--- src/rtl/demux16_seq_if.sv ---
// Bundle for demux16_seq: serial bit input side, 16-lane word output side.
// The y_parity signal exists only when DEMUX16_PARITY_EN is defined.
interface demux16_seq_if;
    logic        din;
    logic        din_valid;
    logic        din_ready;
    logic        clr;
    logic [15:0] y;
    logic        y_valid;
    logic        y_ready;
    logic [3:0]  idx;
`ifdef DEMUX16_PARITY_EN
    logic        y_parity;
`endif

    modport slave (
        input  din,
        input  din_valid,
        input  clr,
        input  y_ready,
        output din_ready,
        output y,
        output y_valid,
`ifdef DEMUX16_PARITY_EN
        output y_parity,
`endif
        output idx
    );

    modport master (
        output din,
        output din_valid,
        output clr,
        output y_ready,
        input  din_ready,
        input  y,
        input  y_valid,
`ifdef DEMUX16_PARITY_EN
        input  y_parity,
`endif
        input  idx
    );
endinterface

--- src/rtl/demux16_seq.sv ---
// Serial-to-16-lane demultiplexer: fills lanes 0..15 one accepted bit at a time, then holds
// the word until handed off. Optional registered word parity via macro DEMUX16_PARITY_EN.
module demux16_seq (
    input  logic          clk,
    input  logic          rst_n,
    demux16_seq_if.slave  io
);

    typedef enum logic {
        FILL = 1'b0,
        FULL = 1'b1
    } state_e;

    state_e      state_q, state_d;
    logic [15:0] y_q, y_d;
    logic [3:0]  idx_q, idx_d;
    logic        accept;

    assign accept = io.din_valid && (state_q == FILL);

    // Next state: clr beats everything; in FULL din is never looked at, so the
    // first bit of the next word can only land after the handoff edge.
    always_comb begin
        state_d = state_q;
        y_d     = y_q;
        idx_d   = idx_q;
        if (io.clr) begin
            state_d = FILL;
            y_d     = 16'h0000;
            idx_d   = 4'd0;
        end else begin
            case (state_q)
                FILL: begin
                    if (accept) begin
                        y_d[idx_q] = io.din;
                        idx_d      = idx_q + 4'd1;
                        if (idx_q == 4'd15) begin
                            state_d = FULL;
                        end
                    end
                end
                FULL: begin
                    if (io.y_ready) begin
                        state_d = FILL;
                        y_d     = 16'h0000;
                        idx_d   = 4'd0;
                    end
                end
                default: begin
                    state_d = FILL;
                end
            endcase
        end
    end

    always_ff @(posedge clk or negedge rst_n) begin
        if (!rst_n) begin
            state_q <= FILL;
            y_q     <= 16'h0000;
            idx_q   <= 4'd0;
        end else begin
            state_q <= state_d;
            y_q     <= y_d;
            idx_q   <= idx_d;
        end
    end

`ifdef DEMUX16_PARITY_EN
    logic parity_q;

    // Tracks the parity of the next y, so it is zero whenever y is cleared.
    always_ff @(posedge clk or negedge rst_n) begin
        if (!rst_n) begin
            parity_q <= 1'b0;
        end else begin
            parity_q <= ^y_d;
        end
    end

    assign io.y_parity = parity_q;
`endif

    assign io.y         = y_q;
    assign io.idx       = idx_q;
    assign io.y_valid   = (state_q == FULL);
    assign io.din_ready = (state_q == FILL);

endmodule

--- src/flat_wrapper.sv ---
// flat-port wrapper written by rule: the top's interface ports become plain ports
module demux16_seq_flat 
  (clk, rst_n, io_din, io_din_valid, io_clr, io_y_ready, io_din_ready, io_y, io_y_valid, io_idx);
  demux16_seq_if io_i ();
  input  logic clk;
  input  logic rst_n;
  input wire logic [$bits(io_i.din)-1:0] io_din;
  input wire logic [$bits(io_i.din_valid)-1:0] io_din_valid;
  input wire logic [$bits(io_i.clr)-1:0] io_clr;
  input wire logic [$bits(io_i.y_ready)-1:0] io_y_ready;
  output wire logic [$bits(io_i.din_ready)-1:0] io_din_ready;
  output wire logic [$bits(io_i.y)-1:0] io_y;
  output wire logic [$bits(io_i.y_valid)-1:0] io_y_valid;
  output wire logic [$bits(io_i.idx)-1:0] io_idx;
  assign io_i.din = io_din;
  assign io_i.din_valid = io_din_valid;
  assign io_i.clr = io_clr;
  assign io_i.y_ready = io_y_ready;
  assign io_din_ready = io_i.din_ready;
  assign io_y = io_i.y;
  assign io_y_valid = io_i.y_valid;
  assign io_idx = io_i.idx;
  demux16_seq u_core (.clk(clk), .rst_n(rst_n), .io(io_i));
endmodule
--- config.mk ---
export PLATFORM = asap7
export DESIGN_NAME = demux16_seq_flat
export DESIGN_NICKNAME = d
export VERILOG_FILES = /design/src/rtl/demux16_seq_if.sv /design/src/rtl/demux16_seq.sv /design/src/flat_wrapper.sv
export SDC_FILE = /design/constraint.sdc
export NUM_CORES = 1
export LEC_CHECK = 0
export BUFFER_PORTS_ARGS = -buffer_cell BUFx2_ASAP7_75t_R
export CELL_PAD_IN_SITES_DETAIL_PLACEMENT = 1
export CELL_PAD_IN_SITES_GLOBAL_PLACEMENT = 2
export CORE_MARGIN = 2
export CORE_UTILIZATION = 33
export CORNER = BC
export CTS_CLUSTER_DIAMETER = 40
export DETAILED_ROUTE_END_ITERATION = 16
export GPL_ROUTABILITY_DRIVEN = 0
export PLACE_DENSITY = 0.78
export SETUP_SLACK_MARGIN = 2.0
export SYNTH_ARGS = -nofsm -noshare
export SYNTH_HDL_FRONTEND = slang
export SYNTH_SLANG_ARGS = --single-unit
export TNS_END_PERCENT = 10
--- constraint.sdc ---
# times in ps, capacitances in fF
create_clock -name clk -period 190 [get_ports clk]
set_input_delay 28.5 -clock clk [delete_from_list [all_inputs] [get_ports clk]]
set_output_delay 28.5 -clock clk [all_outputs]
set_load 1 [all_outputs]
==> reports/qor.txt <==
Max transition margin - 77.6%
Ys flop type - DFFASRHQNx1
Routed vias/inst - 6.22
Yosys top cell area share - 43.5%
Placed Instances - 234
RSZ-0062 raised after global routing - no
First-pass detailed-route iteration total - 3
Area growth from synthesis to layout - 24.5%
Unique cell type count in the Yosys netlist - 22
Final WS setup - 15.1 ps
Area of the multi-input gates - 8.15 um^2
Fin crit share - 92.1%
Routed length on M4 - 42 um
Largest net degree at the start of global routing - 22
Synth top area cells - DFFASRHQNx1, AO21x1, AO32x1
Filler instances - 364
Max-cap violations - 0
Sw Share - 35.0%
#FFs+latches synth - 21
Global-route wire length before repair - 728 um
IO Port Bufs - 27
Post-layout nets - 195
Mean Syn Cell Area - 0.131 um^2
Die footprint - 131 um^2
Worst Path Class, Setup - reg -> out
DRT iter0 DRCs - 56
Antenna Nets Post-Route - 0
Most area-hungry cell type in the Yosys netlist - DFFASRHQNx1
Largest delay contributor family on the critical path - flip-flops
Ys Warns - 1
Number of global-route vias before repair - 1448
Final Critical Period - 175 ps
Most common library cells after synthesis - AO21x1, INVx1, DFFASRHQNx1, AO32x1, OR3x1
Pint - 0.183 mW
Critical Path, Cell by Cell - INVx1, BUFx2
Ratio of cells with drive above 1 in the final layout - 30.9%
Final Total Pwr - 0.282 mW
Placement row count - 26
CTS tree - built
Max clock buf depth - 2
Final instance area - 22.8 um^2
Gate Count Post-Synth - 140
Detailed-route via count - 1492
DRC - 0
Fmax - 5720 MHz
Psw - 0.0987 mW
CP max stage delay - 58 ps
H-tree levels - 1
Routed len/inst - 1.93 um
GRT Residual Overflow - 0
Max FO, Critical Path - 8
Power per Cell Area - 12400 mW/mm^2
Clock latency on the worst-skew pair - 36 ps
Clk pwr share - 39.8%
Die Height - 11.4 um
M3 WL - 225 um
GRT Total Usage - 4.21%
Starting Density - 35.5%
Num CTS Buffers - 3
Num ports - 28
Comb pwr share - 24.6%
Worst slew pin tran - 71.6 ps
TritonCTS Sinks - 21
Antenna Cells - 0
Crit path max-delay cell type - DFFASRHQNx1
Root Buffer - BUFx2
CP Capture Type - primary output
Sequential fraction of the synthesis area - 43.5%
Layout Cells excl Fill - 240
Post-synthesis instance area - 18.3 um^2
Max-slew violation count - 0
Sequential cell area - 7.96 um^2
Post-DP HPWL - 345 um
Clk_skew - 3.19 ps
Worst Path Arrival - 146 ps
Sequential power share - 35.6%
WP buf/inv - 2
Worst EP required - 162 ps
Setup TNS - 0 ps
Ys async rst share - 100%
Count of cells resized by post-cts repair - 0
Die Width - 11.4 um
M2 WL - 183 um
Status - finished, final reports clean
Worst VDD drop - 2.89 mV
WL final - 463 um
Worst hold path class - in -> reg
Lkg Pwr - 11.5 nW
Reg clk slew, reported paths - 28 ps
Dpl cell area - 22.2 um^2
Startpoint Class - register
Final Hold Fails - 0
Endpoints failing setup - 0
Core area - 51.6 um^2
Pre-CTS setup slack - 20.0 ps
## registers in the layout, summed over array words and instances (netlist names)
register           cells
u_core.io.y           16
u_core.io.y_valid      1
u_core.io.idx          4
## through the flow
stage | util, % | hold slack (ps)
floorplan | - | 11.6
global placement | 43.0 | 39.9
detailed placement | 43.0 | 40.4
CTS | 44.2 | 7.87
global route | 44.2 | 6.41
finish | 44.2 | 8.33
## power by group through the flow
stage | logic [mW] | registers, mW | clock network, mW
floorplan | 0.0548 | 0.102 | 0
global placement | 0.0644 | 0.106 | 0
detailed placement | 0.0650 | 0.106 | 0
CTS | 0.0692 | 0.100 | 0.114
global route | 0.0728 | 0.101 | 0.119
finish | 0.0695 | 0.100 | 0.112
## cell usage in the layout, fill, tap and decap left out, drive strengths merged
| cell | instances |
|---|---|
| NOR2 | 2 |
| OR2 | 6 |
| AO32 | 11 |
| OR3 | 9 |
| INV | 23 |
| AND2 | 6 |
| DFFASRHQN | 21 |
| BUF | 39 |
| OA21 | 2 |
| NAND2 | 5 |
| AO222 | 1 |
| OR4 | 4 |
| AND5 | 1 |
| AND4 | 5 |
| AO21 | 23 |
| OA211 | 3 |
| TIEHI | 21 |
| AND3 | 5 |
| OAI22 | 1 |
## layer usage
| layer | track usage (%) | part of all wire [%] |
|---|---|---|
| M6 | 0 | 0 |
| M4 | 1.85 | 9.1 |
| M7 | 0 | 0 |
| M3 | 8.14 | 49 |
| M2 | 9.26 | 40 |
| M5 | 1.23 | 2.8 |
## layout make-up
cell class / count / area share [%]
tie: 21 / 4.03
clock buffer: 4 / 1.98
timing repair buffer: 35 / 12.2
inverter: 23 / 4.42
multi-input combinational: 84 / 35.8
sequential: 21 / 35.0
tap: 52 / 6.66
## worst paths after layout
kind | start | to | slack, ps | depth (start not counted)
setup reg to reg | u_core.io.y_valid$_DFF_PN0_ | u_core.io.y[15]$_DFFE_PN0P_ | 17 | 4
min in group asynchronous | rst_n | u_core.io.idx[2]$_DFFE_PN0P_ | 10 | 2
hold reg to reg | u_core.io.y[13]$_DFFE_PN0P_ | u_core.io.y[13]$_DFFE_PN0P_ | 47 | 2
setup / recovery | u_core.io.idx[0]$_DFFE_PN0P_ | io_idx[0] | 15 | 2
max in group asynchronous | rst_n | u_core.io.y[9]$_DFFE_PN0P_ | 163 | 2
hold / removal | io_y_ready | u_core.io.y_valid$_DFF_PN0_ | 8 | 3
## cell families (layout without fill, tap and decap cells)
| group | Yosys count | in the layout | synth area share, % |
|---|---|---|---|
| and+or+nand+nor | 43 | 43 | 21.8 |
| AOI/OAI and AO/OA | 41 | 41 | 22.8 |
| buffers and inverters | 34 | 62 | 11.7 |
| DFF | 21 | 21 | 43.5 |
| other | 1 | 21 | 0.239 |
## worst reg2reg max path: stages, from the launching register on
cell	delay [ps]
DFFASRHQNx1	57
BUFx3	24
OA211x2	40
AO21x1	22
AO32x1	18
## what timing repair did
item	in CTS	in global routing
setup endpoints to repair	1	0
hold buffers	1	0
hold endpoints to repair	14	0
setup buffers	1	0
No activity file was read; power rests on OpenSTA's default activity.
